[config.mk]
export PLATFORM = ihp-sg13g2
export DESIGN_NAME = anscode_uart_reporter
export DESIGN_NICKNAME = d
export VERILOG_FILES = /design/src/rtl/anscode_uart_reporter_pkg.sv /design/src/rtl/anscode_uart_reporter_uart_tx_byte.sv /design/src/rtl/anscode_uart_reporter.sv
export SDC_FILE = /design/constraint.sdc
export NUM_CORES = 1
export LEC_CHECK = 0
export ABC_CLOCK_PERIOD_IN_PS = 3450
export BUFFER_PORTS_ARGS = -buffer_cell sg13g2_buf_2
export CAP_MARGIN = 40
export CELL_PAD_IN_SITES_DETAIL_PLACEMENT = 0
export CELL_PAD_IN_SITES_GLOBAL_PLACEMENT = 1
export CORE_MARGIN = 22
export CORE_UTILIZATION = 45
export DETAILED_ROUTE_END_ITERATION = 12
export PLACE_DENSITY = 0.83
export SETUP_SLACK_MARGIN = 0.15
export SLEW_MARGIN = 20
export SYNTH_ARGS = -nofsm -noshare
export SYNTH_HDL_FRONTEND = slang
export SYNTH_SLANG_ARGS = --single-unit
[constraint.sdc]
create_clock -name clk -period 3.45 [get_ports clk]
set_input_delay 0.8625 -clock clk [delete_from_list [all_inputs] [get_ports clk]]
set_output_delay 0.8625 -clock clk [all_outputs]
set_load 0.02 [all_outputs]
[src/rtl/anscode_uart_reporter_pkg.sv]
// Shared types, constants and ASCII helpers for the answer-code UART reporter.
package anscode_uart_reporter_pkg;

  typedef enum logic [1:0] {StIdle, StStart, StData, StStop} tx_state_e;

  localparam logic [7:0] ASCII_CR = 8'h0D;
  localparam logic [7:0] ASCII_LF = 8'h0A;
  localparam int unsigned FRAME_BYTES = 10;

  // Uppercase hex: 0-9 -> '0'-'9', A-F -> 'A'-'F'.
  function automatic logic [7:0] nibble_to_ascii(input logic [3:0] nib);
    return (nib < 4'd10) ? (8'h30 + {4'h0, nib}) : (8'h37 + {4'h0, nib});
  endfunction

  // Byte idx of the frame for a given word: 8 hex digits MSB nibble first, then CR, LF.
  function automatic logic [7:0] frame_byte(input logic [31:0] word, input logic [3:0] idx);
    logic [31:0] sh;
    sh = word >> (5'd28 - {idx[2:0], 2'b00});
    if (idx < 4'd8) begin
      return nibble_to_ascii(sh[3:0]);
    end else if (idx == 4'd8) begin
      return ASCII_CR;
    end
    return ASCII_LF;
  endfunction

endpackage

[src/rtl/anscode_uart_reporter_uart_tx_byte.sv]
// 8N1 byte serialiser; accepts a new byte in the last stop-bit cycle so bytes chain gap-free.
module uart_tx_byte
  import anscode_uart_reporter_pkg::*;
#(
  parameter int unsigned DIV = 10
) (
  input  logic       clk_i,
  input  logic       rst_i,
  input  logic       start_i,
  input  logic [7:0] byte_i,
  output logic       txd_o,
  output logic       done_o
);

  localparam int unsigned CntW = $clog2(DIV);
  localparam logic [CntW-1:0] CntMax = CntW'(DIV - 1);

  tx_state_e       state_q, state_d;
  logic [CntW-1:0] cnt_q, cnt_d;
  logic [2:0]      bit_q, bit_d;
  logic [7:0]      sh_q, sh_d;
  logic            bit_end;

  assign bit_end = (cnt_q == CntMax);

  always_comb begin
    state_d = state_q;
    cnt_d   = cnt_q;
    bit_d   = bit_q;
    sh_d    = sh_q;
    txd_o   = 1'b1;
    done_o  = 1'b0;
    case (state_q)
      StIdle: begin
        if (start_i) begin
          state_d = StStart;
          sh_d    = byte_i;
          cnt_d   = '0;
        end
      end
      StStart: begin
        txd_o = 1'b0;
        if (bit_end) begin
          cnt_d   = '0;
          bit_d   = '0;
          state_d = StData;
        end else begin
          cnt_d = cnt_q + 1'b1;
        end
      end
      StData: begin
        txd_o = sh_q[0];
        if (bit_end) begin
          cnt_d = '0;
          sh_d  = {1'b0, sh_q[7:1]};
          if (bit_q == 3'd7) begin
            bit_d   = '0;
            state_d = StStop;
          end else begin
            bit_d = bit_q + 1'b1;
          end
        end else begin
          cnt_d = cnt_q + 1'b1;
        end
      end
      StStop: begin
        if (bit_end) begin
          done_o = 1'b1;
          cnt_d  = '0;
          if (start_i) begin
            state_d = StStart;
            sh_d    = byte_i;
          end else begin
            state_d = StIdle;
          end
        end else begin
          cnt_d = cnt_q + 1'b1;
        end
      end
      default: state_d = StIdle;
    endcase
  end

  always_ff @(posedge clk_i or posedge rst_i) begin
    if (rst_i) begin
      state_q <= StIdle;
      cnt_q   <= '0;
      bit_q   <= '0;
      sh_q    <= '0;
    end else begin
      state_q <= state_d;
      cnt_q   <= cnt_d;
      bit_q   <= bit_d;
      sh_q    <= sh_d;
    end
  end

endmodule

[src/rtl/anscode_uart_reporter.sv]
// Sends the answer-code word as "XXXXXXXX\r\n" over UART whenever it changes and i_en is high.
module anscode_uart_reporter
  import anscode_uart_reporter_pkg::*;
#(
  parameter int unsigned CLK_FREQ = 100000000,
  parameter int unsigned BAUD     = 115200
) (
  input  logic        clk,
  input  logic        reset,
  input  logic        i_en,
  input  logic [31:0] i_data,
  output logic        o_txd,
  output logic        o_busy
);

  localparam int unsigned DIV = CLK_FREQ / BAUD;
  localparam logic [3:0] LastIdx = 4'(FRAME_BYTES - 1);

  logic        busy_q, busy_d;
  logic [3:0]  idx_q, idx_d;
  logic [31:0] frame_q, frame_d;
  logic [31:0] last_q, last_d;
  logic        trigger;
  logic        tx_start;
  logic [7:0]  tx_byte;
  logic        tx_done;
  logic        tx_txd;

  // Only compared while idle, so mid-frame changes coalesce into the value seen on return.
  assign trigger = !busy_q && i_en && (i_data != last_q);

  always_comb begin
    busy_d   = busy_q;
    idx_d    = idx_q;
    frame_d  = frame_q;
    last_d   = last_q;
    tx_start = 1'b0;
    tx_byte  = '0;
    if (trigger) begin
      busy_d   = 1'b1;
      idx_d    = '0;
      frame_d  = i_data;
      last_d   = i_data;
      tx_start = 1'b1;
      tx_byte  = frame_byte(i_data, 4'd0);
    end else if (busy_q && tx_done) begin
      if (idx_q == LastIdx) begin
        busy_d = 1'b0;
        idx_d  = '0;
      end else begin
        idx_d    = idx_q + 1'b1;
        tx_start = 1'b1;
        tx_byte  = frame_byte(frame_q, idx_q + 1'b1);
      end
    end
  end

  always_ff @(posedge clk or posedge reset) begin
    if (reset) begin
      busy_q  <= 1'b0;
      idx_q   <= '0;
      frame_q <= '0;
      last_q  <= '0;
    end else begin
      busy_q  <= busy_d;
      idx_q   <= idx_d;
      frame_q <= frame_d;
      last_q  <= last_d;
    end
  end

  uart_tx_byte #(
    .DIV(DIV)
  ) u_tx (
    .clk_i  (clk),
    .rst_i  (reset),
    .start_i(tx_start),
    .byte_i (tx_byte),
    .txd_o  (tx_txd),
    .done_o (tx_done)
  );

  assign o_txd  = tx_txd;
  assign o_busy = busy_q;

endmodule
[ihp-sg13g2_excerpts/config.mk]
# From ihp-sg13g2/config.mk (excerpt)
# A value set with ?= is a default, which the design's own settings replace.
export DONT_USE_CELLS += \
sg13g2_lgcp_1 \
sg13g2_sighold \
sg13g2_slgcp_1 \
sg13g2_dfrbp_2
export IO_PLACER_V ?= Metal2
export IO_PLACER_H ?= Metal3
export MIN_ROUTING_LAYER    ?= Metal2
export MAX_ROUTING_LAYER    ?= Metal5
[ihp-sg13g2_excerpts/tech.lef]
# From ihp-sg13g2/lef/sg13g2_tech.lef (excerpt)
LAYER Metal2
  TYPE ROUTING ;
  DIRECTION VERTICAL ;
  PITCH 0.48 ;
  WIDTH 0.20 ;
END Metal2
LAYER Metal3
  TYPE ROUTING ;
  DIRECTION HORIZONTAL ;
  PITCH 0.42 ;
  WIDTH 0.20 ;
END Metal3
LAYER Metal4
  TYPE ROUTING ;
  DIRECTION VERTICAL ;
  PITCH 0.48 ;
  WIDTH 0.20 ;
END Metal4
LAYER Metal5
  TYPE ROUTING ;
  DIRECTION HORIZONTAL ;
  PITCH 0.42 ;
  WIDTH 0.20 ;
END Metal5
# From ihp-sg13g2/lef/sg13g2_stdcell.lef (excerpt)
SITE CoreSite
  CLASS CORE ;
  SIZE 0.48 BY 3.78 ;
END CoreSite
[ihp-sg13g2_excerpts/setRC.tcl]
# From ihp-sg13g2/setRC.tcl (excerpt)
# Resistance in kohm and capacitance in pF, per um of wire. Final timing uses extracted values instead.
set_layer_rc -layer Metal2 -resistance 2.53519E-03 -capacitance 1.69121E-04
set_layer_rc -layer Metal3 -resistance 1.54329E-03 -capacitance 1.82832E-04
set_layer_rc -layer Metal4 -resistance 6.31424E-04 -capacitance 1.66454E-04
set_layer_rc -layer Metal5 -resistance 6.84051E-04 -capacitance 8.57431E-05
set_wire_rc -signal -resistance 2.07259E-03 -capacitance 1.73072E-04
set_wire_rc -clock -resistance 2.48603E-03 -capacitance 1.44812E-04
[ihp-sg13g2_excerpts/cells.lib]
/* An excerpt, not the whole library; the values are those that the flow read. It holds, for a
   selection of cell families, the type with the most total area after synthesis of run 1. It also
   covers part of the worst setup path after layout of run 1. Some of that path's arcs have their
   delay table, with only the index points near the path's slews and loads. Where several tables fit
   an arc's edges, the slowest sets its delay; tables that set no delay on this path are left out.
   Further tables are examples, with their first few index points only. Everything else is left out.
   */
/* ihp-sg13g2/lib/sg13g2_stdcell_typ_1p20V_25C.lib */
library (sg13g2_stdcell_typ_1p20V_25C) {
  delay_model : table_lookup;
  capacitive_load_unit (1,pf);
  leakage_power_unit : "1pW";
  time_unit : "1ns";
  voltage_unit : "1V";
  nom_temperature : 25;
  nom_voltage : 1.2;
  operating_conditions (sg13g2_stdcell_typ_1p20V_25C) {
    process : 1;
    temperature : 25;
    voltage : 1.2;
  }
  lu_table_template (TIMING_DELAY_7x7ds1) {
    variable_1 : input_net_transition;
    variable_2 : total_output_net_capacitance;
  }
  power_lut_template (passive_POWER_7x1ds1) {
    variable_1 : input_transition_time;
  }
  cell (sg13g2_a21oi_2) {
    area : 14.5152;
    pin (Y) {
      direction : "output";
      function : "!((A1*A2)+B1)";
      timing () {
        related_pin : "A1";
        timing_sense : negative_unate;
        timing_type : combinational;
        cell_fall (TIMING_DELAY_7x7ds1) {
          index_1 ("0.0966, 0.174, 0.3294");
          index_2 ("0.001, 0.0468, 0.078");
          values ( \
            "0.0637239, 0.17566, 0.240317", \
            "0.0806653, 0.212489, 0.280869", \
            "0.103948, 0.270867, 0.350547" \
          );
        }
      }
    }
    pin (A1) {
      direction : "input";
      capacitance : 0.00581304;
    }
    pin (A2) {
      direction : "input";
      capacitance : 0.00608028;
    }
    pin (B1) {
      direction : "input";
      capacitance : 0.00564011;
    }
  }
  cell (sg13g2_buf_1) {
    area : 7.2576;
    pin (X) {
      direction : "output";
      function : "A";
      timing () {
        related_pin : "A";
        timing_sense : positive_unate;
        timing_type : combinational;
        cell_fall (TIMING_DELAY_7x7ds1) {
          index_1 ("0.0186, 0.0966, 0.174");
          index_2 ("0.0234, 0.039, 0.0648");
          values ( \
            "0.107891, 0.142774, 0.200168", \
            "0.142136, 0.177085, 0.234525", \
            "0.163464, 0.198522, 0.256115" \
          );
        }
      }
    }
    pin (A) {
      direction : "input";
      capacitance : 0.00226339;
    }
  }
  cell (sg13g2_dfrbpq_1) {
    area : 48.9888;
    cell_leakage_power : 510.516;
    pin (Q) {
      direction : "output";
      function : "IQ";
    }
    pin (CLK) {
      direction : "input";
      capacitance : 0.00276968;
      internal_power () {
        rise_power (passive_POWER_7x1ds1) {
          index_1 ("0.0186, 0.0966, 0.174");
          values ( \
            "0.0110468, 0.0106605, 0.0106869" \
          );
        }
      }
    }
    pin (D) {
      direction : "input";
      capacitance : 0.00141962;
    }
    pin (RESET_B) {
      direction : "input";
      capacitance : 0.00508666;
    }
    ff (IQ,IQN) {
      clear : "RESET_B'";
      clocked_on : "CLK";
      next_state : "D";
    }
  }
  cell (sg13g2_mux2_1) {
    area : 18.144;
    cell_leakage_power : 246.339;
    pin (X) {
      direction : "output";
      function : "(!S*A0)+(S*A1)";
      timing () {
        related_pin : "S";
        timing_sense : negative_unate;
        timing_type : combinational;
        when : "(A0 * !A1)";
        cell_rise (TIMING_DELAY_7x7ds1) {
          index_1 ("0.0966, 0.174, 0.3294");
          index_2 ("0.001, 0.0234");
          values ( \
            "0.148863, 0.218209", \
            "0.169573, 0.238893", \
            "0.198968, 0.268352" \
          );
        }
      }
    }
    pin (A0) {
      direction : "input";
      capacitance : 0.00278055;
    }
    pin (A1) {
      direction : "input";
      capacitance : 0.00288461;
    }
    pin (S) {
      direction : "input";
      capacitance : 0.00505031;
    }
  }
  cell (sg13g2_nand4_1) {
    area : 10.8864;
    pin (Y) {
      direction : "output";
      function : "!(A*B*C*D)";
      timing () {
        related_pin : "C";
        timing_sense : negative_unate;
        timing_type : combinational;
        cell_fall (TIMING_DELAY_7x7ds1) {
          index_1 ("0.0186, 0.0966");
          index_2 ("0.001, 0.0234, 0.039");
          values ( \
            "0.0791897, 0.257114, 0.379621", \
            "0.10484, 0.287102, 0.410026" \
          );
        }
      }
    }
    pin (A) {
      direction : "input";
      capacitance : 0.00287103;
    }
    pin (B) {
      direction : "input";
      capacitance : 0.00301034;
    }
    pin (C) {
      direction : "input";
      capacitance : 0.00302907;
    }
    pin (D) {
      direction : "input";
      capacitance : 0.00299934;
    }
  }
  cell (sg13g2_nor4_1) {
    area : 10.8864;
    pin (Y) {
      direction : "output";
      function : "!(A+B+C+D)";
      timing () {
        related_pin : "B";
        timing_sense : negative_unate;
        timing_type : combinational;
        cell_rise (TIMING_DELAY_7x7ds1) {
          index_1 ("0.174, 0.3294");
          index_2 ("0.001, 0.0234");
          values ( \
            "0.152795, 0.425111", \
            "0.176436, 0.465207" \
          );
        }
      }
    }
    pin (A) {
      direction : "input";
      capacitance : 0.00298675;
    }
    pin (B) {
      direction : "input";
      capacitance : 0.003003;
    }
    pin (C) {
      direction : "input";
      capacitance : 0.00297233;
    }
    pin (D) {
      direction : "input";
      capacitance : 0.00283259;
    }
  }
  cell (sg13g2_xnor2_1) {
    area : 14.5152;
    cell_leakage_power : 194.767;
    pin (Y) {
      direction : "output";
      function : "!(A^B)";
      timing () {
        related_pin : "B";
        timing_sense : positive_unate;
        timing_type : combinational;
        when : "A";
        cell_rise (TIMING_DELAY_7x7ds1) {
          index_1 ("0.0186, 0.0966, 0.174");
          index_2 ("0.001, 0.0234");
          values ( \
            "0.0680719, 0.134896", \
            "0.100331, 0.168662", \
            "0.121679, 0.190904" \
          );
        }
      }
    }
    pin (A) {
      direction : "input";
      capacitance : 0.00562179;
    }
    pin (B) {
      direction : "input";
      capacitance : 0.00508831;
    }
  }
}
=== After elaboration in Yosys (flattened, before gate mapping) ===
Cells that the tools add are included.

* Logic and storage cells: 89
* Register bits: 60
* Output and inout bits: 2
* Input port bits: 35

* Reduce and logical (&&, ||, !) cells: 14
* Mux-type cells: 43
* Magnitude comparators: 3
* $add $sub $neg: 8
* Equality and inequality tests: 13
* Shift-type cells: 1

{| class="wikitable"
|+ Operator list
! operator !! number
|-
| 8-bit 2-to-1 mux || 9
|-
| 32-bit != test || 1
|-
| 32-bit by 5-bit >> shifter with 4-bit output || 1
|-
| 6-bit by 4-bit adder with 7-bit output (first input constant) || 4
|-
| 8-bit one-hot mux with 3 select lines || 1
|-
| 10-bit 2-to-1 mux || 2
|-
| 10-bit one-hot mux with 2 select lines || 1
|-
| 1-bit 2-to-1 mux || 14
|-
| 7-bit 2-to-1 mux || 2
|-
| 4-bit less-than comparator (second input constant) || 3
|-
| 4-bit 2-to-1 mux || 3
|-
| 10-bit by 1-bit adder with 10-bit output (second input constant) || 1
|-
| 10-bit == test (second input constant) || 1
|-
| 2-bit 2-to-1 mux || 5
|-
| 3-bit 2-to-1 mux || 3
|-
| 4-bit == test (second input constant) || 2
|-
| 2-bit by 1-bit != test with 1-bit output (second input constant) || 4
|-
| 2-bit one-hot mux with 4 select lines || 1
|-
| 3-bit one-hot mux with 2 select lines || 1
|-
| 3-bit AND reduction || 2
|-
| 2-bit nonzero test || 3
|-
| 5-bit AND reduction || 1
|-
| 5-bit subtractor (first input constant) || 1
|-
| 4-bit by 1-bit adder with 4-bit output (second input constant) || 1
|-
| other kinds (12) || 15
|}

=== Logic depth before layout (Yosys ltp) ===
Gate-level depths: netlist of run 1.

* Depth in word-level cells: 14
* Depth in mapped cells: 10
* Mapped depth without buffers: 8

=== Modules after synthesis ===
A second synthesis of run 1 with hierarchy kept.

* Cells, all modules: 352
* Area, all modules: 6651.4 sq um

{| class="wikitable"
|+ By module, submodules not included
! module !! area an instance (sq um) !! instances !! cells each !! seq. area each (sq um)
|-
| anscode_uart_reporter || 4383.5 || 1 || 221 || 1812.6
|-
| uart_tx_byte || 2267.9 || 1 || 131 || 1126.7
|}

=== Worst setup path before layout of run 1 ===
No wires, ideal clock.

* Kind: input to register
* Start point: input port i_data[30]
* End point: register last_q[2]
* Required time: 3.333 ns
* Arrival time: 2.044 ns
* Path buffers: 4
* Cell stages on the path: 9
* Path slack: 1.289 ns
* Cells stage by stage: buf_1 > xnor2_1 > nand4_1 > nor4_1 > a21oi_2 > buf_1 > buf_2 > buf_2 > mux2_1

* Word-level cells in the longest chain between the ends: 2

{| class="wikitable"
|+ RTL lines
! what !! line !! source
|-
| from (decl) || anscode_uart_reporter.sv:11 || <nowiki>input logic [31:0] i_data,</nowiki>
|-
| 32-bit != test || anscode_uart_reporter.sv:30 || <nowiki>assign trigger = !busy_q && i_en && (i_data != last_q);</nowiki>
|-
| 1-bit logical AND || anscode_uart_reporter.sv:30 ||
|-
| to (signal assigned) || anscode_uart_reporter.sv:68 || <nowiki>last_q <= last_d;</nowiki>
|-
| to (decl) || anscode_uart_reporter.sv:22 || <nowiki>logic [31:0] last_q, last_d;</nowiki>
|}

Every way passes these cells.
A chain may end at the register's enable or synchronous reset.

=== Final worst setup path of run 1 ===
* Start point: input port i_data[30]
* End point: register last_q[5]

The elaborated chain is that of the path after synthesis.

=== Use of the excerpt's cells after synthesis of run 1 ===
{| class="wikitable"
|+ Instances and area
! cell !! number !! total area (sq um)
|-
| dfrbpq_1 || 59 || 2890.3
|-
| mux2_1 || 44 || 798.3
|-
| xnor2_1 || 38 || 551.6
|-
| nand4_1 || 12 || 130.6
|-
| buf_1 || 15 || 108.9
|-
| nor4_1 || 4 || 43.5
|-
| a21oi_2 || 1 || 14.5
|-
| types not in the excerpt (26) || 194 || 1905.0
|-
| total || 367 || 6442.8
|}

=== Worst setup path after layout of run 1, arc by arc ===
Extracted parasitics: loads include the wires, and delays are computed at the effective capacitance, not at the whole load.

* Kind: input to register
* Input arrival: 0.8625 ns

{| class="wikitable"
|+ Arc by arc
! cell !! timing arc !! transitions !! wire delay to the input (ns) !! slew at the input (ns) !! fanout !! output load (pF) !! cell delay (ns)
|-
| buf_2 || A to X || rise to rise || 0.0000 || 0.0001 || 6 || 0.0344 || 0.0976
|-
| xnor2_1 || B to Y || rise to rise || 0.0005 || 0.0787 || 1 || 0.0043 || 0.1028
|-
| nand4_1 || C to Y || rise to fall || 0.0000 || 0.0728 || 1 || 0.0135 || 0.1978
|-
| nor4_1 || B to Y || fall to rise || 0.0003 || 0.1789 || 1 || 0.0070 || 0.2268
|-
| a21oi_2 || A1 to Y || rise to fall || 0.0000 || 0.1978 || 6 || 0.0312 || 0.1743
|-
| buf_1 || A to X || fall to fall || 0.0004 || 0.1338 || 8 || 0.0474 || 0.2059
|-
| buf_1 || A to X || fall to fall || 0.0004 || 0.1516 || 7 || 0.0387 || 0.1913
|-
| buf_1 || A to X || fall to fall || 0.0006 || 0.1256 || 8 || 0.0532 || 0.2158
|-
| mux2_1 || S to X || fall to rise || 0.0014 || 0.1693 || 1 || 0.0048 || 0.1802
|}

* Arrival time: 2.4588 ns
* Required time: 3.6601 ns
* Path slack: 1.2013 ns

==> results by group, run 1 <==
STA
  – Fin. Hold Viols: 0
  – Setup Skew: between 5 and 6 ps
  – Max-fanout violation count: 1
  – Setup Viol. Count Final: 0
  – Final setup TNS: 0 ps
  – FMAX: about 440 MHz
  – Post-layout min period: about 2200 ps
  – Unrepaired setup endpoints after global routing: false
  – Slew headroom: 0.862
  – Slew @ Worst Pin: between 300 and 400 ps
  – Fin. max-slew vios: 0
  – Final period util: 0.652

Clock tree
  – Setup bufs post-CTS: 0
  – Cts bufs inserted: 17
  – # hold bufs at CTS: 0
  – Clock Latency Late Sink: 330 ps
  – Reg clk slew, reported paths: approximately 30 ps
  – TritonCTS clock tree: built
  – Root buffer cell: buf_4
  – Clk sinks: 59
  – H-tree depth: 4
  – Clk buf depth: 2
  – Gates resized, CTS repair: 0

Worst hold path
  – Hold Path Stages: 1
  – Hold Path Class: flop to flop

Synthesis
  – FF+latch count, synth: between 50 and 60
  – Synthesis Warnings: 1
  – Seq/Total Area, Yosys: 0.449
  – Simple-Gate Fraction of Synth Area: 0.173
  – Compound-gate portion of the synthesized area: 0.106
  – Post-synthesis mux area share: 0.148
  – Post-Syn Nets: 402
  – Xor and xnor area share after synthesis: 0.0856
  – Cell Area, Synth: ~6400 µm²
  – Netlist cell types: 33
  – Post-Synthesis Cells: 367
  – Largest family of logic cells by synthesized area: simple AND/OR/NAND/NOR gates
  – Syn_area_per_cell: roughly 18 µm²

Setup path
  – Critical Path End: last_q[5]$_DFFE_PP0P_
  – Worst EP required: 3660 ps
  – Startpoint types: input pin
  – Levels on crit path: 9
  – Flop-to-flop setup slack: about 1600 ps
  – Max FO, Critical Path: 8
  – CP bufs+invs: 4
  – Family with the most delay on the worst path: buffers and inverters
  – CP arrival: roughly 2500 ps
  – Crit. Startpoint: i_data[30]
  – R2r endpoint: u_tx.sh_q[0]$_DFFE_PP0P_
  – Setup CP Type: input pin to flop
  – Most common cell on crit path: buf_1
  – Slowest CP cell: nor4_1
  – Cell chain of the critical path: buf_2, xnor2_1, nand4_1, nor4_1, a21oi_2, buf_1, buf_1, buf_1, mux2_1
  – Reg2reg path depth: 9
  – Critical R2R Launch: idx_q[0]$_DFFE_PP0P_
  – CP peak stage delay: 230 ps
  – Nature of the critical path endpoint: flop

Detailed routing
  – Drt drc: 0
  – Avg WL per Cell: between 20 and 30 µm
  – DR vias/cell: around 6.4
  – Initial DRC count: between 150 and 200
  – Routed WL: roughly 12,000 µm
  – Post-DRT Antenna Nets: 0
  – First-pass DRT Iterations: 4
  – Via count: between 2,000 and 3,000

Floorplanning
  – Row count: 31
  – Core area: 14,000 µm²
  – Die width: between 150 and 200 µm
  – Starting density of the core: 0.460
  – Number of I/O pins: 37
  – Die area: 26,800 µm²
  – Die Ht: roughly 160 µm
  – N_taps: 0

Finish
  – Reg area: between 2000 and 3000 µm²
  – Final Util: 0.514
  – Nets: ~460
  – Number of diodes: 0
  – Area added between synthesis and finish: 11.8%
  – Fraction of layout cells with a size suffix above 1: 0.137
  – Area occupied by multi-input gates: 3300 µm²
  – Number of fill cells: 797

Global routing
  – Vias in the first global route: slightly below 3,000
  – Initial antenna violation count: 0
  – Largest net degree at the start of global routing: 17
  – GRT overflow: 0
  – GRT Total Usage: 0.0640
  – Global-route wire length before repair: approximately 19,000 µm

Placed design
  – Port bufs: 36
  – GPL Wtd Cong: 0.489
  – HPWL after DPL: between 9000 and 10,000 µm

Run
  – # Max-Cap Violations: 0

Power
  – LEAKAGE: around 460 nW
  – Peak supply drop: about 0.0029 V
  – PD cells: a little over 300 nW/µm²

Status
  – Failing checks: fanout limit
  – Status: finished with violations
logic make-up after synthesis:
group,after synthesis
simple gates,120
compound gates,67
flops,59
mux,48
xor+xnor,38
buf+inv,35
routing by layer:
layer   share of wire  GRT usage  wire [µm]  up-vias
Metal3           0.42     0.0943       4970       39
Metal1              -          -          -     1466
Metal5         0.0032          0         38        -
Metal4          0.014          0        170        4
Metal2           0.56      0.171       6630     1243
per-stage QoR:
step	cells	total power, mW	cell area, µm²	hold WS [ps]	setup slack, ps
after floorplan	367	1.56	6440	268	1290
after global placement	409	1.66	6780	284	987
after detailed placement	409	1.68	6780	289	911
after CTS	431	2.24	7200	295	1240
after global routing	431	2.33	7200	321	1080
final	431	2.23	7200	296	1200
cells in the mapped netlist:
master | instances | share of area
dfrbpq_1 | 59 | 0.45
mux2_1 | 44 | 0.12
o21ai_1 | 38 | 0.054
xnor2_1 | 38 | 0.086
nor2_1 | 22 | 0.025
nand2_1 | 20 | 0.023
buf_1 | 15 | 0.017
inv_1 | 15 | 0.013
nand2b_1 | 13 | 0.018
nand4_1 | 12 | 0.020
a21oi_1 | 11 | 0.015
nand3_1 | 10 | 0.014
and2_1 | 8 | 0.011
a221oi_1 | 7 | 0.016
or2_1 | 7 | 0.0099
a21o_1 | 6 | 0.012
nand3b_1 | 6 | 0.012
nor2b_1 | 5 | 0.0070
a22oi_1 | 4 | 0.0067
mux4_1 | 4 | 0.024
nor4_1 | 4 | 0.0068
buf_2 | 3 | 0.0042
and3_1 | 2 | 0.0039
and4_1 | 2 | 0.0045
nand2_2 | 2 | 0.0034
nor3_1 | 2 | 0.0028
or4_1 | 2 | 0.0045
a21oi_2 | 1 | 0.0023
and3_2 | 1 | 0.0020
buf_4 | 1 | 0.0023
buf_8 | 1 | 0.0037
nor2_2 | 1 | 0.0017
nor4_2 | 1 | 0.0034
worst min path at each step:
stage                                          from                   endpoint  slack (ps)
after global routing       u_tx.sh_q[2]$_DFFE_PP0P_   u_tx.sh_q[2]$_DFFE_PP0P_         320
after floorplan            u_tx.sh_q[0]$_DFFE_PP0P_   u_tx.sh_q[0]$_DFFE_PP0P_         270
after CTS                  u_tx.sh_q[0]$_DFFE_PP0P_   u_tx.sh_q[0]$_DFFE_PP0P_         300
after global placement     u_tx.sh_q[2]$_DFFE_PP0P_   u_tx.sh_q[2]$_DFFE_PP0P_         280
after detailed placement   u_tx.sh_q[2]$_DFFE_PP0P_   u_tx.sh_q[2]$_DFFE_PP0P_         290
final                     u_tx.cnt_q[9]$_DFFE_PP0P_  u_tx.cnt_q[9]$_DFFE_PP0P_         300
layout by cell type (no fill, tap or decap), types with 11 or more instances in the layout:
master,count
nand2b_1,13
buf_2,36
a21oi_1,11
mux2_1,44
nor2_1,22
buf_1,26
xnor2_1,38
inv_1,20
nand4_1,12
o21ai_1,38
buf_8,16
nand2_1,20
dfrbpq_1,59
layout make-up:
| class | count | area share |
|---|---|---|
| repair buffers | 62 | 0.0715 |
| clock inverters | 5 | 0.00378 |
| multi-input cells | 273 | 0.458 |
| flip-flops and latches | 59 | 0.401 |
| inverters | 15 | 0.0113 |
| clock buffers | 17 | 0.0544 |
state kept, by name, summed over array words and instances (netlist names):
| register | flops |
|---|---|
| u_tx.bit_q | 3 |
| u_tx.state_q | 2 |
| u_tx.sh_q | 7 |
| idx_q | 4 |
| o_busy | 1 |
| u_tx.cnt_q | 10 |
| last_q | 32 |
worst register-to-register path: stages, from the launching register on:
cell and delay (ps):
dfrbpq_1 290, buf_1 220, and2_1 190, xnor2_1 160, mux2_1 240, or2_1 150, nand2b_1 100, mux2_1 180
a221oi_1 170, o21ai_1 90
report_power, final:
group	internal [mW]	total (mW)	switching [mW]
registers	1.16	1.27	0.114
clock network	0.353	0.560	0.207
logic	0.233	0.397	0.164
(Power assumes the default switching activity.)
==> run 2: changes to the inputs <==
--- a/config.mk
+++ b/config.mk
@@ -5,15 +5,15 @@
 export SDC_FILE = /design/constraint.sdc
 export NUM_CORES = 1
 export LEC_CHECK = 0
-export ABC_CLOCK_PERIOD_IN_PS = 3450
+export ABC_CLOCK_PERIOD_IN_PS = 2000
 export BUFFER_PORTS_ARGS = -buffer_cell sg13g2_buf_2
 export CAP_MARGIN = 40
 export CELL_PAD_IN_SITES_DETAIL_PLACEMENT = 0
 export CELL_PAD_IN_SITES_GLOBAL_PLACEMENT = 1
 export CORE_MARGIN = 22
-export CORE_UTILIZATION = 45
+export CORE_UTILIZATION = 44
 export DETAILED_ROUTE_END_ITERATION = 12
-export PLACE_DENSITY = 0.83
+export PLACE_DENSITY = 0.84
 export SETUP_SLACK_MARGIN = 0.15
 export SLEW_MARGIN = 20
 export SYNTH_ARGS = -nofsm -noshare
==> constraint.sdc (replaced) <==
create_clock -name clk -period 2 [get_ports clk]
set_input_delay 0.5 -clock clk [delete_from_list [all_inputs] [get_ports clk]]
set_output_delay 0.5 -clock clk [all_outputs]
set_load 0.02 [all_outputs]
==> results by group, run 2 (synthesized netlist as in run 1, its figures left out) <==
STA
  – Max-fanout violation count: 1 (unchanged)
  – Final setup TNS: 0 ps (unchanged)
  – Setup Viol. Count Final: 0 (unchanged)
  – Final period util: 0.861
  – Fin. Hold Viols: 0 (unchanged)
  – Unrepaired setup endpoints after global routing: false (unchanged)
  – Slew headroom: 0.874 (was 0.862)
  – Post-layout min period: between 1500 and 2000 ps
  – Slew @ Worst Pin: 316 ps (was 346 ps)
  – Fin. max-slew vios: 0 (unchanged)
  – Setup Skew: 4.75 ps (was 5.65 ps)
  – FMAX: approximately 580 MHz

Global routing
  – Global-route wire length before repair: 19,400 µm (was 19,100 µm)
  – GRT Total Usage: 0.0646 (was 0.0640)
  – Initial antenna violation count: 0 (unchanged)
  – GRT overflow: 0 (unchanged)
  – Vias in the first global route: 2,988 (was 2,961)
  – Largest net degree at the start of global routing: 17 (unchanged)

Detailed routing
  – Post-DRT Antenna Nets: 0 (unchanged)
  – Via count: 2,838 (was 2,752)
  – Drt drc: 0 (unchanged)
  – Initial DRC count: 217 (was 168)
  – Avg WL per Cell: 27.7 µm (was 27.4 µm)
  – DR vias/cell: 6.52 (was 6.39)
  – Routed WL: 12,000 µm (was 11,800 µm)
  – First-pass DRT Iterations: 4 (unchanged)

Finish
  – Fraction of layout cells with a size suffix above 1: 0.154 (was 0.137)
  – Max FFs per register: 32 (unchanged)
  – Area added between synthesis and finish: 13.0% (was 11.8%)
  – Nets: 467 (was 463)
  – Most frequent cells in the layout: dfrbpq_1, mux2_1, xnor2_1, o21ai_1, buf_2 (unchanged)
  – Final cell count without fillers: 435 (was 431)
  – Number of diodes: 0 (unchanged)
  – Reg area: 2890 µm² (unchanged)
  – Most flop-heavy register: last_q (unchanged)
  – Most common cell after layout, fill and taps aside: dfrbpq_1 (unchanged)
  – Biggest regs: last_q (32), u_tx.cnt_q (10), u_tx.sh_q (7) (unchanged)
  – Area occupied by multi-input gates: 3300 µm² (about the same)
  – Number of fill cells: 773 (was 797)

Worst hold path
  – Hold Path Class: flop to flop (unchanged)

Placed design
  – DP Cell Count: 413 (was 409)
  – Port bufs: 36 (unchanged)
  – HPWL after DPL: 9490 µm (was 9160 µm)
  – GPL Wtd Cong: 0.494 (was 0.489)

Power
  – Net Sw Power: 0.837 mW (was 0.484 mW)
  – LEAKAGE: 475 nW (was 464 nW)
  – Combinational share of power: 0.181 (was 0.178)
  – Seq pwr share: 0.571 (about the same)
  – Internal cell power: 3.01 mW (was 1.74 mW)
  – Peak supply drop: 0.00756 V (was 0.00285 V)
  – PD cells: 529 nW/µm² (was 309 nW/µm²)
  – Switching Share: 0.217 (about the same)
  – Clock power share: 0.248 (was 0.251)

Clock tree
  – Setup bufs post-CTS: 0 (unchanged)
  – Root buffer cell: buf_4 (unchanged)
  – Clk sinks: 59 (unchanged)
  – Clock Latency Late Sink: 330 ps (about the same)
  – Cts bufs inserted: 17 (unchanged)
  – TritonCTS clock tree: built (unchanged)
  – Clk buf depth: 2 (unchanged)
  – H-tree depth: 4 (unchanged)
  – Reg clk slew, reported paths: 30 ps (about the same)

Floorplanning
  – Die Ht: 165 µm (was 164 µm)
  – Number of I/O pins: 37 (unchanged)
  – Starting density of the core: 0.456 (was 0.460)
  – Core area: 14,100 µm² (was 14,000 µm²)
  – Die width: 165 µm (was 164 µm)
  – N_taps: 0 (unchanged)
  – Row count: 31 (unchanged)
  – Die area: 27,200 µm² (was 26,800 µm²)

Setup path
  – Nature of the critical path endpoint: flop (unchanged)
  – CP arrival: 1920 ps (was 2460 ps)
  – Max FO, Critical Path: 8 (unchanged)
  – Setup CP Type: flop to flop (was input pin to flop)
  – Startpoint types: flop (was input pin)
  – Worst EP required: 2200 ps (was 3660 ps)

Run
  – # Max-Cap Violations: 0 (unchanged)

Status
  – Status: finished with violations (unchanged)
  – Failing checks: fanout limit (unchanged)
==> run 2: power by group through the flow <==
stage / clock network, mW / logic (mW) / registers [mW]
after global placement: 0 / 0.671 / 2.20
after CTS: 0.978 / 0.696 / 2.20
after global routing: 1.02 / 0.762 / 2.23
after detailed placement: 0 / 0.690 / 2.21
final: 0.954 / 0.696 / 2.20
after floorplan: 0 / 0.548 / 2.14
==> run 2: what timing repair did <==
item,4_1_cts,5_1_grt
setup endpoints to repair,0,1
resized for setup,0,1
hold buffers,0,0
==> run 2: final timing paths <==
path	startpoint	to	slack, ps	depth (start not counted)
max in group asynchronous	reset	last_q[8]$_DFFE_PP0P_	970	4
worst max register to register	idx_q[0]$_DFFE_PP0P_	u_tx.sh_q[0]$_DFFE_PP0P_	280	8
worst max-delay path	idx_q[0]$_DFFE_PP0P_	u_tx.sh_q[0]$_DFFE_PP0P_	280	8
worst min-delay path	u_tx.sh_q[5]$_DFFE_PP0P_	u_tx.sh_q[5]$_DFFE_PP0P_	300	2
min in group asynchronous	reset	u_tx.state_q[1]$_DFFE_PP0P_	560	2
worst min register to register	u_tx.sh_q[5]$_DFFE_PP0P_	u_tx.sh_q[5]$_DFFE_PP0P_	300	2
==> run 2: stage by stage <==
| step | hold WS [ps] | area (µm²) | setup slack (ps) | util | power [mW] |
|---|---|---|---|---|---|
| 6_report | 304 | 7280 | 277 | 0.516 | 3.85 |
| 5_1_grt | 323 | 7280 | 166 | 0.516 | 4.01 |
| 4_1_cts | 306 | 7280 | 278 | 0.516 | 3.87 |
| 3_5_place_dp | 297 | 6860 | 26.0 | 0.486 | 2.90 |
| 3_3_place_gp | 285 | 6860 | 62.4 | 0.486 | 2.87 |
| 2_1_floorplan | 268 | 6440 | 201 | - | 2.69 |
==> run 2: cell type report <==
| cell class | count | share of cell area |
|---|---|---|
| clock inverter | 5 | 0.00374 |
| inverter | 15 | 0.0112 |
| sequential | 59 | 0.397 |
| clock buffer | 17 | 0.0538 |
| multi-input combinational | 273 | 0.453 |
| timing repair buffer | 66 | 0.0815 |
==> run 2: routing by layer <==
metal / global-route usage / wire (µm)
Metal5: 0 / 0
Metal4: 0 / 462
Metal3: 0.0966 / 5090
Metal2: 0.171 / 6490
==> run 2: worst max-delay path: stages (launching register included) <==
cell and delay (ps):
dfrbpq_1 270, buf_1 170, mux4_1 260, mux2_1 170, or2_1 140, nand2b_1 100, mux2_1 180, a221oi_1 200
o21ai_1 110
==> run 3: changes to the inputs <==
--- a/config.mk
+++ b/config.mk
@@ -5,13 +5,14 @@
 export SDC_FILE = /design/constraint.sdc
 export NUM_CORES = 1
 export LEC_CHECK = 0
+export ABC_AREA = 1
 export ABC_CLOCK_PERIOD_IN_PS = 2000
 export BUFFER_PORTS_ARGS = -buffer_cell sg13g2_buf_2
 export CAP_MARGIN = 40
 export CELL_PAD_IN_SITES_DETAIL_PLACEMENT = 0
 export CELL_PAD_IN_SITES_GLOBAL_PLACEMENT = 1
 export CORE_MARGIN = 22
-export CORE_UTILIZATION = 44
+export CORE_UTILIZATION = 42
 export DETAILED_ROUTE_END_ITERATION = 12
 export PLACE_DENSITY = 0.84
 export SETUP_SLACK_MARGIN = 0.15
==> results by group, run 3 <==
Status
  – Status: finished with violations (unchanged)
  – Failing checks: fanout limit (unchanged)

Synthesis
  – Yosys top cell by area: dfrbpq_1 (unchanged)
  – Post-synth top area share: 0.437 (was 0.449)
  – Post-Synthesis Cells: 466 (was 367)
  – Top_reg_cell synth: dfrbpq_1 (unchanged)
  – FF+latch count, synth: 59 (unchanged)
  – Cell Area, Synth: 6610 µm² (was 6440 µm²)
  – Most frequent cells after synthesis: nand2_1, dfrbpq_1, nor2_1 (was dfrbpq_1, mux2_1, o21ai_1, xnor2_1, nor2_1)
  – Netlist cell types: 26 (was 33)
  – Syn_area_per_cell: 14.2 µm² (was 17.6 µm²)
  – Largest cells by area after synthesis: dfrbpq_1, nand2_1, xnor2_1, nor2_1, mux2_1 (was dfrbpq_1, mux2_1, xnor2_1, o21ai_1, nor2_1)
  – Post-Syn Nets: 501 (was 402)
  – Most common cell in the synthesized netlist: nand2_1 (was dfrbpq_1)
  – Seq/Total Area, Yosys: 0.437 (was 0.449)
  – Synthesis Warnings: 1 (unchanged)

Clock tree
  – Clk sinks: 59 (unchanged)
  – Root buffer cell: buf_4 (unchanged)
  – Setup bufs post-CTS: 0 (unchanged)
  – H-tree depth: 4 (unchanged)
  – # hold bufs at CTS: 0 (unchanged)
  – Clock Latency Late Sink: 330 ps (about the same)
  – Gates resized, CTS repair: 0 (unchanged)
  – Clk buf depth: 2 (unchanged)
  – Cts bufs inserted: 17 (unchanged)
  – Reg clk slew, reported paths: 30 ps (about the same)
  – TritonCTS clock tree: built (unchanged)

Floorplanning
  – Die width: 169 µm (was 165 µm)
  – N_taps: 0 (unchanged)
  – Die area: 28,700 µm² (was 27,200 µm²)
  – Die Ht: 169 µm (was 165 µm)
  – Row count: 33 (was 31)
  – Core area: 15,600 µm² (was 14,100 µm²)
  – Starting density of the core: 0.423 (was 0.456)
  – Number of I/O pins: 37 (unchanged)

STA
  – Final period util: 0.850 (was 0.861)
  – Slew @ Worst Pin: 272 ps (was 316 ps)
  – Max-fanout violation count: 1 (unchanged)
  – Fin. max-slew vios: 0 (unchanged)
  – Unrepaired setup endpoints after global routing: false (unchanged)
  – Fin. Hold Viols: 0 (unchanged)
  – Setup Skew: 5.39 ps (was 4.75 ps)
  – Final setup TNS: 0 ps (unchanged)
  – Post-layout min period: 1700 ps (was 1720 ps)
  – Setup Viol. Count Final: 0 (unchanged)
  – Setup ws final: 300 ps (was 277 ps)
  – FMAX: 588 MHz (was 580 MHz)
  – Slew headroom: 0.892 (was 0.874)

Power
  – Switching Share: 0.173 (was 0.217)
  – Internal cell power: 2.28 mW (was 3.01 mW)
  – Combinational share of power: 0.071 (was 0.181)
  – Clock power share: 0.347 (was 0.248)
  – Net Sw Power: 0.478 mW (was 0.837 mW)
  – PD cells: 370 nW/µm² (was 529 nW/µm²)
  – Peak supply drop: 0.00413 V (was 0.00756 V)
  – Seq pwr share: 0.582 (was 0.571)
  – LEAKAGE: 544 nW (was 475 nW)

Detailed routing
  – Post-DRT Antenna Nets: 0 (unchanged)
  – Initial DRC count: 112 (was 217)
  – Via count: 3,089 (was 2,838)
  – Drt drc: 0 (unchanged)
  – Routed WL: 12,200 µm (was 12,000 µm)
  – DR vias/cell: 5.73 (was 6.52)
  – First-pass DRT Iterations: 4 (unchanged)
  – Avg WL per Cell: 22.7 µm (was 27.7 µm)

Global routing
  – Global-route wire length before repair: 19,700 µm (was 19,400 µm)
  – Vias in the first global route: 3,291 (was 2,988)
  – GRT Total Usage: 0.0605 (was 0.0646)
  – GRT overflow: 0 (unchanged)
  – Initial antenna violation count: 0 (unchanged)
  – Largest net degree at the start of global routing: 17 (unchanged)

Placed design
  – HPWL after DPL: 9930 µm (was 9490 µm)
  – Port bufs: 36 (unchanged)
  – GPL Wtd Cong: 0.495 (was 0.494)
  – Post-Place Worst Slack: 82.2 ps (was 26.0 ps)

Finish
  – Most flop-heavy register: last_q (unchanged)
  – Number of diodes: 0 (unchanged)
  – Area added between synthesis and finish: 12.5% (was 13.0%)
  – Nets: 571 (was 467)
  – Most common cell after layout, fill and taps aside: nand2_1 (was dfrbpq_1)
  – Fraction of layout cells with a size suffix above 1: 0.156 (was 0.154)
  – Max FFs per register: 32 (unchanged)
  – Biggest regs: last_q (32), u_tx.cnt_q (10), u_tx.sh_q (7) (unchanged)
  – Most frequent cells in the layout: nand2_1, dfrbpq_1, nor2_1, inv_1, buf_2 (was dfrbpq_1, mux2_1, xnor2_1, o21ai_1, buf_2)

Setup path
  – Worst EP required: 1500 ps (was 2200 ps)
  – Slowest CP cell: dfrbpq_1 (unchanged)
  – Max FO, Critical Path: 6 (was 8)
  – Nature of the critical path endpoint: primary output (was flop)
  – CP arrival: 1200 ps (was 1920 ps)
  – Setup CP Type: flop to primary output (was flop to flop)
  – Startpoint types: flop (unchanged)
  – Most common cell on crit path: nor2_1 (was mux2_1)
  – Family with the most delay on the worst path: simple AND/OR/NAND/NOR gates (was multiplexers)
  – CP bufs+invs: 2 (was 1)
  – Cell chain of the critical path: inv_1, nor2_1, nor2_1, a21o_1, buf_2 (was buf_1, mux4_1, mux2_1, or2_1, nand2b_1, mux2_1, a221oi_1, o21ai_1)
  – CP peak stage delay: 210 ps (was 270 ps)

Worst hold path
  – Hold Path Class: flop to flop (unchanged)

Run
  – # Max-Cap Violations: 0 (unchanged)
run 3: cell count changes after synthesis, sizes merged, moves of 8 or more:
cell | previous run | this run
nand2 | 22 | 123
nor2 | 23 | 64
inv | 15 | 47
mux2 | 44 | 22
o21ai | 38 | 17
a21oi | 12 | 28
nand3 | 10 | 26
nand4 | 12 | 3
buf | 20 | 12
nor3 | 2 | 10
run 3: worst reg2reg max path, stage delays in order (launching register included):
cell and delay, ps:
dfrbpq_1 210, xnor2_1 100, nand2_1 90, nor2_1 80, nand2_1 60, nor2_1 100, nand2_1 150, nand2_2 90
buf_2 150, buf_1 210, mux2_1 200
run 3: final timing paths:
check	startpoint	to	slack, ps	cells after the start
setup reg to reg	last_q[10]$_DFFE_PP0P_	last_q[11]$_DFFE_PP0P_	450	10
hold reg to reg	u_tx.bit_q[2]$_DFFE_PP0P_	u_tx.bit_q[2]$_DFFE_PP0P_	300	2
hold / removal	u_tx.bit_q[2]$_DFFE_PP0P_	u_tx.bit_q[2]$_DFFE_PP0P_	300	2
min in group asynchronous	reset	u_tx.cnt_q[1]$_DFFE_PP0P_	460	2
setup / recovery	u_tx.state_q[1]$_DFFE_PP0P_	o_txd	300	5
max in group asynchronous	reset	last_q[2]$_DFFE_PP0P_	1000	4
run 3: per-stage QoR:
stage,area (µm²),power (mW),util,hold slack (ps),cells
global placement,7020,1.81,0.449,276,517
global route,7440,2.85,0.476,319,539
finish,7440,2.75,0.476,298,539
detailed placement,7020,1.81,0.449,287,517
floorplan,6610,1.74,-,261,466
CTS,7440,2.78,0.476,297,539
run 3: kinds of logic after synthesis:
family | count (synthesis) | share of synthesized area
flops | 59 | 0.437
simple gates | 238 | 0.291
mux | 22 | 0.0604
xor+xnor | 34 | 0.0746
buf+inv | 59 | 0.0596
compound gates | 54 | 0.0771
run 3: layout make-up:
class	instances	area, µm²
Inverter	47	259
Multi-Input combinational cell	348	3330
Clock buffer	17	392
Clock inverter	5	27.2
Fill cell	963	8190
Timing Repair Buffer	63	544
Sequential cell	59	2890
run 3: power by group through the flow:
stage | clock network (mW) | logic [mW] | registers [mW]
detailed placement | 0 | 0.196 | 1.62
global placement | 0 | 0.193 | 1.62
CTS | 0.979 | 0.197 | 1.60
floorplan | 0 | 0.132 | 1.61
finish | 0.956 | 0.196 | 1.60
global route | 1.03 | 0.220 | 1.61
run 3: metal layers:
layer   track usage  part of all wire  vias to the layer above  wire length, µm
Metal1            -                 -                     1682                -
Metal2        0.149              0.53                     1373             6530
Metal3       0.0986              0.45                       34             5490
Metal4            0             0.017                        0              204
Metal5            0                 0                        -                0
